**src/rtl/wb_daq_multichannel_dma.sv**
```systemverilog
// wb_daq_multichannel_dma: round-robin multi-channel DAQ to Wishbone write DMA.
// Each enabled channel streams words into its own ring buffer located at
// base_addr[k] + offset[k]*(dw/8). One Wishbone classic write is issued at a time.
// Optional feature macro: WB_DAQ_DMA_TIMEOUT_EN (1024-cycle write timeout abort).
module wb_daq_multichannel_dma #(
  parameter int NUM_CHANNELS = 4,
  parameter int dw           = 32,
  parameter int aw           = 32,
  parameter int BUF_WORDS    = 256
) (
  input  logic                       wb_clk,
  input  logic                       wb_rst_n,
  input  logic [NUM_CHANNELS-1:0]    enable,
  input  logic [NUM_CHANNELS*aw-1:0] base_addr,
  input  logic [NUM_CHANNELS*dw-1:0] ch_data,
  input  logic [NUM_CHANNELS-1:0]    ch_valid,
  output logic [NUM_CHANNELS-1:0]    ch_ready,
  output logic [aw-1:0]              wb_adr_o,
  output logic [dw-1:0]              wb_dat_o,
  output logic [dw/8-1:0]            wb_sel_o,
  output logic                       wb_we_o,
  output logic                       wb_cyc_o,
  output logic                       wb_stb_o,
  output logic [2:0]                 wb_cti_o,
  output logic [1:0]                 wb_bte_o,
  input  logic [dw-1:0]              wb_dat_i,
  input  logic                       wb_ack_i,
  input  logic                       wb_err_i,
  input  logic                       wb_rty_i,
  output logic [NUM_CHANNELS-1:0]    wrap_irq,
  output logic [NUM_CHANNELS-1:0]    err_flag
);

  localparam int CW = (NUM_CHANNELS > 1) ? $clog2(NUM_CHANNELS) : 1;
  localparam int OW = (BUF_WORDS > 1) ? $clog2(BUF_WORDS) : 1;
  localparam logic [OW-1:0] OFF_LAST       = OW'(BUF_WORDS - 1);
  localparam logic [aw-1:0] BYTES_PER_WORD = aw'(dw / 8);

  typedef enum logic [1:0] {
    S_IDLE    = 2'd0,
    S_WRITE   = 2'd1,
    S_BACKOFF = 2'd2
  } state_t;

  state_t                  r_state;
  state_t                  w_state_nxt;
  logic                    r_bo_cnt;
  logic [CW-1:0]           r_grant;      // last granted channel; doubles as round-robin pointer
  logic [aw-1:0]           r_adr;
  logic [dw-1:0]           r_dat;
  logic [OW-1:0]           r_offset [NUM_CHANNELS];
  logic [NUM_CHANNELS-1:0] r_err;
  logic [NUM_CHANNELS-1:0] r_en_d;

  logic [NUM_CHANNELS-1:0] w_req;
  logic [NUM_CHANNELS-1:0] w_en_rise;
  logic [NUM_CHANNELS-1:0] w_grant_oh;
  logic [OW-1:0]           w_off_eff [NUM_CHANNELS];
  logic [aw-1:0]           w_ch_adr  [NUM_CHANNELS];
  logic                    w_any;
  logic [CW-1:0]           w_pick;
  logic                    w_latch;
  logic                    w_ack_ok;
  logic                    w_err_hit;
  logic                    w_timeout;
  logic                    w_unused_dat;

  assign w_req        = ch_valid & enable;
  assign w_en_rise    = enable & ~r_en_d;
  assign w_grant_oh   = {{(NUM_CHANNELS-1){1'b0}}, 1'b1} << r_grant;
  assign w_unused_dat = ^wb_dat_i;

  // Per-channel write address; a channel enabled this very cycle starts from offset 0
  always_comb begin
    for (int unsigned k = 0; k < NUM_CHANNELS; k++) begin
      w_off_eff[k] = w_en_rise[k] ? '0 : r_offset[k];
      w_ch_adr[k]  = base_addr[k*aw +: aw] + aw'(w_off_eff[k]) * BYTES_PER_WORD;
    end
  end

  // Round-robin pick: first requester after the last granted channel
  always_comb begin
    int unsigned c;
    c      = 0;
    w_any  = 1'b0;
    w_pick = r_grant;
    for (int unsigned i = 1; i <= NUM_CHANNELS; i++) begin
      c = (32'(r_grant) + i) % NUM_CHANNELS;
      if (!w_any && w_req[CW'(c)]) begin
        w_any  = 1'b1;
        w_pick = CW'(c);
      end
    end
  end

`ifdef WB_DAQ_DMA_TIMEOUT_EN
  logic [9:0] r_to_cnt;

  // Cycles spent in the current write attempt; zero whenever not in WRITE
  always_ff @(posedge wb_clk or negedge wb_rst_n) begin
    if (!wb_rst_n)                r_to_cnt <= '0;
    else if (r_state == S_WRITE)  r_to_cnt <= r_to_cnt + 1'b1;
    else                          r_to_cnt <= '0;
  end

  assign w_timeout = (r_state == S_WRITE) && (r_to_cnt == '1);
`else
  assign w_timeout = 1'b0;
`endif

  // Next-state and termination decode; priority err > rty > ack > timeout
  always_comb begin
    w_state_nxt = r_state;
    w_latch     = 1'b0;
    w_ack_ok    = 1'b0;
    w_err_hit   = 1'b0;
    ch_ready    = '0;
    wrap_irq    = '0;
    unique case (r_state)
      S_IDLE: begin
        if (w_any) begin
          w_latch     = 1'b1;
          w_state_nxt = S_WRITE;
        end
      end
      S_WRITE: begin
        if (wb_err_i) begin
          w_err_hit   = 1'b1;
          ch_ready    = w_grant_oh;
          w_state_nxt = S_IDLE;
        end else if (wb_rty_i) begin
          w_state_nxt = S_BACKOFF;
        end else if (wb_ack_i) begin
          w_ack_ok    = 1'b1;
          ch_ready    = w_grant_oh;
          if (r_offset[r_grant] == OFF_LAST) wrap_irq = w_grant_oh;
          w_state_nxt = S_IDLE;
        end else if (w_timeout) begin
          w_err_hit   = 1'b1;
          ch_ready    = w_grant_oh;
          w_state_nxt = S_IDLE;
        end
      end
      S_BACKOFF: begin
        if (r_bo_cnt) w_state_nxt = S_WRITE;
      end
      default: w_state_nxt = S_IDLE;
    endcase
  end

  // State register plus two-cycle backoff counter
  always_ff @(posedge wb_clk or negedge wb_rst_n) begin
    if (!wb_rst_n) begin
      r_state  <= S_IDLE;
      r_bo_cnt <= 1'b0;
    end else begin
      r_state  <= w_state_nxt;
      r_bo_cnt <= (r_state == S_BACKOFF) ? ~r_bo_cnt : 1'b0;
    end
  end

  // Capture grant, address and data when a transfer starts; held through retries
  always_ff @(posedge wb_clk or negedge wb_rst_n) begin
    if (!wb_rst_n) begin
      r_grant <= CW'(NUM_CHANNELS - 1);
      r_adr   <= '0;
      r_dat   <= '0;
    end else if (w_latch) begin
      r_grant <= w_pick;
      r_adr   <= w_ch_adr[w_pick];
      r_dat   <= ch_data[w_pick*dw +: dw];
    end
  end

  // Per-channel offsets and sticky error flags; an enable rising edge restarts the channel
  always_ff @(posedge wb_clk or negedge wb_rst_n) begin
    if (!wb_rst_n) begin
      for (int unsigned k = 0; k < NUM_CHANNELS; k++) r_offset[k] <= '0;
      r_err  <= '0;
      r_en_d <= '0;
    end else begin
      r_en_d <= enable;
      for (int unsigned k = 0; k < NUM_CHANNELS; k++) begin
        if (w_en_rise[k]) begin
          r_offset[k] <= '0;
          r_err[k]    <= 1'b0;
        end else if (r_grant == CW'(k)) begin
          if (w_ack_ok)  r_offset[k] <= r_offset[k] + 1'b1;
          if (w_err_hit) r_err[k]    <= 1'b1;
        end
      end
    end
  end

  assign wb_cyc_o = (r_state == S_WRITE);
  assign wb_stb_o = (r_state == S_WRITE);
  assign wb_we_o  = (r_state == S_WRITE);
  assign wb_sel_o = {(dw/8){wb_cyc_o}};
  assign wb_cti_o = '0;
  assign wb_bte_o = '0;
  assign wb_adr_o = r_adr;
  assign wb_dat_o = r_dat;
  assign err_flag = r_err;

endmodule
```
**config.mk**
```make
export PLATFORM = asap7
export DESIGN_NAME = wb_daq_multichannel_dma
export DESIGN_NICKNAME = d
export VERILOG_FILES = /design/src/rtl/wb_daq_multichannel_dma.sv
export SDC_FILE = /design/constraint.sdc
export NUM_CORES = 1
export LEC_CHECK = 0
export BUFFER_PORTS_ARGS = -buffer_cell BUFx2_ASAP7_75t_R
export CAP_MARGIN = 10
export CORE_MARGIN = 1.5
export CORE_UTILIZATION = 59
export CORNER = WC
export CTS_CLUSTER_SIZE = 10
export DETAILED_ROUTE_END_ITERATION = 8
export MAX_ROUTING_LAYER = M5
export PLACE_DENSITY = 0.89
export SLEW_MARGIN = 20
export SYNTH_ARGS = -nofsm -noshare
export SYNTH_HDL_FRONTEND = slang
export SYNTH_SLANG_ARGS = --single-unit
```
**constraint.sdc**
```tcl
# times in ps, capacitances in fF
create_clock -name wb_clk -period 1670 [get_ports wb_clk]
set_clock_uncertainty 5 [all_clocks]
set_input_delay 83.5 -clock wb_clk [delete_from_list [all_inputs] [get_ports wb_clk]]
set_output_delay 83.5 -clock wb_clk [all_outputs]
set_load 1 [all_outputs]
```
==> results of run 1 <==
[worst max path at each step]
stage	from	to	slack, ps	cells after the start
final	r_grant[1]$_DFFE_PN1P_	wb_adr_o[16]$_DFFE_PN0P_	851	10
after CTS	r_grant[1]$_DFFE_PN1P_	wb_adr_o[16]$_DFFE_PN0P_	813	9
after detailed placement	r_grant[1]$_DFFE_PN1P_	wb_adr_o[16]$_DFFE_PN0P_	819	9
after global placement	r_grant[1]$_DFFE_PN1P_	wb_adr_o[16]$_DFFE_PN0P_	836	9
after floorplan	r_offset[0]$_DFFE_PN0P_	wb_adr_o[31]$_DFFE_PN0P_	1000	13
after global routing	r_grant[1]$_DFFE_PN1P_	wb_adr_o[16]$_DFFE_PN0P_	833	10
[per-stage QoR]
step / instances / hold WS [ps] / util [%] / power, mW / setup slack [ps]
finish: 1935 / 4.653 / 70.75 / 0.3617 / 851.4
global placement: 1908 / 77.82 / 69.37 / 0.3183 / 836.3
CTS: 1929 / 13.63 / 70.26 / 0.3557 / 813.2
detailed placement: 1908 / 81.77 / 69.37 / 0.3212 / 819.0
global route: 1935 / 5.545 / 70.75 / 0.3749 / 833.1
floorplan: 1536 / 35.66 / - / 0.2694 / 999.8
[where the power goes]
group	switching (mW)	internal, mW
clock	0.0241	0.0107
sequential	0.0105	0.0813
combinational	0.114	0.119
[sequential cells by signal, summed over array words and instances, names as in the netlist]
name / cells
err_flag: 4
r_offset: 32
wb_dat_o: 32
r_en_d: 4
r_state: 2
r_bo_cnt: 1
wb_adr_o: 32
r_grant: 2
[layer usage]
| layer | wire [um] | global-route usage, % | share of wire (%) | up-vias |
|---|---|---|---|---|
| M1 | - | - | - | 5658 |
| M2 | 1507 | 29.71 | 31 | 8075 |
| M3 | 2256 | 27.34 | 47 | 1422 |
| M4 | 693 | 4.646 | 14 | 267 |
| M5 | 345 | 5.486 | 7.2 | 0 |
| M6 | 0 | - | 0 | 0 |
| M7 | 0 | - | 0 | - |
[placed cells by master (no fill, tap or decap), types with 59 or more instances in the layout]
cell / netlist / routed
AND2x2: 149 / 149
AND3x1: 110 / 110
AO21x1: 160 / 159
BUFx2: 88 / 359
DFFASRHQNx1: 109 / 109
INVx1: 129 / 129
NAND2x1: 60 / 60
OA21x2: 59 / 59
TIEHIx1: 1 / 109
XNOR2x2: 91 / 91
[cell families after synthesis]
kind of cell / Yosys count
AO/OA/AOI/OAI: 402
XOR/XNOR: 146
adder cells (fa/ha/maj): 9
buffers and inverters: 241
flip-flops: 109
other: 2
AND/OR/NAND/NOR: 515
[cell type report]
cell class / instances / area share [%]
Clock buffer: 9 / 0.4545
Clock inverter: 7 / 0.6276
Inverter: 130 / 2.821
Multi-Input combinational cell: 1072 / 57.50
Sequential cell: 109 / 20.44
Tap cell: 124 / 1.789
Tie cell: 114 / 2.467
Timing Repair Buffer: 370 / 13.90
[worst reg2reg max path: cells and delay by family, from the launching register on]
| kind | cells | stage delay [ps] |
|---|---|---|
| AO/OA/AOI/OAI | 4 | 213 |
| buffers and inverters | 3 | 265 |
| AND/OR/NAND/NOR | 3 | 132 |
| flip-flops | 1 | 182 |
[timing repair]
action,4_1_cts,5_1_grt
setup endpoints to repair,0,0
hold buffers,5,0
endpoints found under the hold margin,16,0
setup buffers,0,0
==> flow_summary.ini, run 1 <==
[place]
dpl_cell_area_sq_um = 198.2
port_buffers = 351
finalWeightedCongestion = 0.7231
hpwl_mm = 3.796

[worst_setup_path]
cpPeakStageDelay_ps = 182
critPathRequiredTime_ps = 1746
crit_type = reg -> reg
path_delay_family = buffers and inverters
worstPathMaxFanout = 39
r2r-start = r_grant[1]$_DFFE_PN1P_
crit_slowest_cell = DFFASRHQNx1
path_cells = INVx1 > AO32x1 > AO32x1 > AO21x2 > BUFx10 > BUFx2 > AND4x1 > OR3x1 > AOI21x1 > OR3x1
cp-end-kind = register
cp_num_buf_inv = 3
critical_path_arrival_ps = 894
worst_r2r_path_depth = 10
cp-start-kind = register
rrSetupSlack_ps = 851
regToRegEndpoint = wb_adr_o[16]$_DFFE_PN0P_

[status]
status = finished clean

[global_routing]
grt_pass1_wl_mm = 7.176
grt_max_degree = 113
grt.total_usage_pct = 17.88
first_global_vias = 13729
grt.overflow.total = 0

[floorplanning]
dieHeight_um = 20.09
core-area_sq_um = 285.7
dieArea_sq_um = 403.5
start_util_pct = 60.31
ios = 389
die-width_um = 20.09
num_rows = 62

[finish]
drive_above_1_share_pct = 46.11
fin_area_sq_um = 202.1
seq_area_sq_um = 41.32
fin_nets = 2108
fillers = 1537
insertedDiodeCount = 0
area_growth_pct = 17.32
multi_input_area_sq_um = 116.2

[synth]
async_flop_share_pct = 100.0
netlist_instances = 1424
synth_ff_type = DFFASRHQNx1
synth_top_area_share_pct = 23.98
synth_comb_area_leader = simple AND/OR/NAND/NOR gates
synth_xor_area_share_pct = 13.64
yosys.area.top_type = DFFASRHQNx1
synthAdderAreaFrac_pct = 0.7278
synth_commonest_cells = AO21x1, AND2x2, INVx1
synthDistinctLibCells = 47
syn_area_per_cell_sq_um = 0.1210
netlist_area_sq_um = 172.3
synth-seq-cells = 109
yosys_warnings = 1
synth_compound_area_share_pct = 25.60
synth_most_common_cell = AO21x1
synth.area.top_cells = DFFASRHQNx1, XNOR2x2, AO21x1, AND2x2, AND3x1
yosys.area_share.simple_pct = 27.47
seq_area_frac_synth_pct = 23.98

[timing]
setup_viol = 0
rsz0062_at_grt = no
tightest_slew_ps = 235.4
slew_headroom_pct = 26.43
min_period_over_period_pct = 49.02
finalMaxSlewViolations = 0
max_freq_mhz = 1222
post-route-min-period_ps = 818.6
finalSetupTns_ps = 0
final_hold_viol_count = 0

[clock_network]
insertion_delay_ps = 105
clkTransAtPathRegs_ps = 57
cts_max_path_buffers = 2
cts_inserted_buffers = 9
cts_tree = built
cts.htree.levels = 3
cts.sinks = 109
root_buffer = BUFx4
ctsResizeCount = 0

[drt]
wl_per_cell_um = 2.482
drc = 0
viasPerCell = 7.970
postRouteWirelength_mm = 4.802
drt_iter0_markers = 470
ant_nets = 0
via_count = 15422
dr.pass1.iters = 4

[pwr]
p_leak_nw = 2195
peakVddDrop_mv = 1.053
power_density_mw_per_mm2 = 1790

[run]
drv_cap = 0

[min_path]
min-delay-path-class = in -> async
Note: power is estimated with default switching activity, not from simulation.
==> run 2, diff against run 1 <==
ABC_AREA = 1   (was default)
CORE_UTILIZATION = 57   (was 59)
PLACE_DENSITY = 0.84   (was 0.89)
clock period = 850 ps   (was 1670 ps; I/O delays follow)
==> flow_summary.ini, run 2 <==
[status]
status = finished clean

[timing]
max_freq_mhz = 1237
slew_headroom_pct = 30.23
min_period_over_period_pct = 95.13
finalSetupTns_ps = 0
post-route-min-period_ps = 808.6
rsz0062_at_grt = no
setup_viol = 0
finalMaxSlewViolations = 0
final_hold_viol_count = 0
tightest_slew_ps = 223.3

[worst_setup_path]
path_delay_family = buffers and inverters
crit_slowest_cell = DFFASRHQNx1
cp_num_buf_inv = 5
cpPeakStageDelay_ps = 138
worstPathMaxFanout = 21
cp-start-kind = register
crit_top_cell = AOI21x1
path_cells = BUFx2 > AND2x2 > NOR2x1 > NOR2x1 > NOR2x1 > AOI21x1 > AOI21x1 > INVx5 > NOR2x2 > INVx3 > AOI21x1 > AOI21x1 > BUFx2 > NAND2x1 > BUFx2
critPathRequiredTime_ps = 926
crit_type = reg -> reg
crit_start = r_grant[0]$_DFFE_PN1P_
cp-end-kind = register
r2r-start = r_grant[0]$_DFFE_PN1P_
critical_path_arrival_ps = 885

[drt]
drc = 0
dr.pass1.iters = 4
drt_iter0_markers = 393
ant_nets = 0
viasPerCell = 7.409
wl_per_cell_um = 2.450
postRouteWirelength_mm = 6.564
via_count = 19848

[finish]
insertedDiodeCount = 0
multi_input_area_sq_um = 151.7
seq_area_sq_um = 41.32
fillers = 1870
area_growth_pct = 20.39
post_layout_nonfiller_instances = 2679
final_common_cell = BUFx2
fin_nets = 2834
drive_above_1_share_pct = 32.40
final_cell_mix = BUFx2, INVx1, NOR2x1

[min_path]
min-delay-path-class = in -> reg
worstHoldStart = base_addr[49]

[pwr]
pwr-share-seq_pct = 12.5
internal-power_mw = 0.7697
power_density_mw_per_mm2 = 6415
peakVddDrop_mv = 6.045
p_sw_mw = 0.8870
p_clk_share_pct = 3.8
swShare_pct = 53.46
p_leak_nw = 2673
combPwrFrac_pct = 83.7

[synth]
synth.area.top_cells = DFFASRHQNx1, AOI21x1, OAI21x1, NOR2x1, NAND2x1
synth_top_area_share_pct = 19.23
yosys.area.top_type = DFFASRHQNx1
seq_area_frac_synth_pct = 19.23
synth_most_common_cell = INVx1
synth_commonest_cells = INVx1, NOR2x1, NAND2x1
netlist_area_sq_um = 214.9
netlist_instances = 1950
yosys_warnings = 1
syn_area_per_cell_sq_um = 0.1102
synth_ff_type = DFFASRHQNx1
synth-seq-cells = 109
async_flop_share_pct = 100.0
synthDistinctLibCells = 45

[floorplanning]
num_rows = 71
dieHeight_um = 22.42
start_util_pct = 57.82
die-width_um = 22.42
core-area_sq_um = 371.6
ios = 389
dieArea_sq_um = 502.4

[clock_network]
insertion_delay_ps = 105
cts.sinks = 109
cts_hold_buf = 168
cts.htree.levels = 3
cts_setup_buffers = 0
cts_inserted_buffers = 9
clkTransAtPathRegs_ps = 50
cts_max_path_buffers = 2
cts_tree = built
root_buffer = BUFx4

[global_routing]
grt_max_degree = 64
first_global_vias = 18121
grt.overflow.total = 0
grt.total_usage_pct = 19.83
grt_pass1_wl_mm = 9.823

[place]
finalWeightedCongestion = 0.7462
dp_cells = 2493
hpwl_mm = 5.291
port_buffers = 351

[run]
drv_cap = 0
run 2: area by class of cell:
cell class                 count  area share [%]
timing repair buffer         541           15.62
tap                          142           1.601
clock buffer                  10          0.3833
multi-input combinational   1434           58.66
tie                          114           1.928
clock inverter                 6          0.2987
sequential                   109           15.97
inverter                     323           5.535
run 2: metrics by stage:
stage | instance area (sq um) | power (mW) | hold slack (ps) | utilization, % | worst slack (ps)
detailed placement | 244.1 | 1.431 | 72.18 | 65.67 | 108.1
global route | 258.7 | 1.708 | 0.2163 | 69.61 | 21.04
global placement | 244.1 | 1.413 | 71.41 | 65.67 | 114.9
CTS | 258.2 | 1.616 | 0.4948 | 69.47 | 52.41
finish | 258.7 | 1.659 | 2.275 | 69.61 | 41.36
floorplan | 219.8 | 1.254 | -5.342 | - | 252.5
run 2: kinds of logic after synthesis:
group	after synthesis	synth area share, %
AO/OA/AOI/OAI	542	28.60
other	2	0.04071
buffers and inverters	405	10.11
AND/OR/NAND/NOR	808	35.76
adder cells (fa/ha/maj)	4	0.2782
flip-flops	109	19.23
XOR/XNOR	80	5.978
run 2: worst min-delay path, stage by stage:
cell     delay, ps
BUFx2           27
AO21x1          35
AOI22x1         22
OAI21x1         15
run 2: path summary, 6_finish.rpt:
path | cells after the start | end | slack [ps]
max | 15 | wb_adr_o[27]$_DFFE_PN0P_ | 41
min | 4 | wb_adr_o[17]$_DFFE_PN0P_ | 2
max reg2reg | 15 | wb_adr_o[27]$_DFFE_PN0P_ | 41
min reg2reg | 1 | wb_adr_o[10]$_DFFE_PN0P_ | 79
max in group asynchronous | 4 | r_grant[1]$_DFFE_PN1P_ | 731
min in group asynchronous | 4 | wb_dat_o[13]$_DFFE_PN0P_ | 8
run 2: routing by layer:
layer | routed length (um) | GRT usage [%] | vias up | share of wire (%)
M6 | 0 | - | 0 | 0
M3 | 3212 | 31.67 | 1751 | 49
M2 | 2035 | 33.04 | 10449 | 31
M7 | 0 | - | - | 0
M1 | - | - | 7429 | -
M4 | 953 | 4.231 | 219 | 15
M5 | 363 | 5.157 | 0 | 5.5
run 2: power by group through the flow:
stage	registers (mW)	clock network, mW	logic, mW
after floorplan	0.202	0	1.05
after global placement	0.208	0	1.20
after detailed placement	0.209	0	1.22
after CTS	0.206	0.0630	1.35
after global routing	0.209	0.0660	1.43
final	0.207	0.0632	1.39
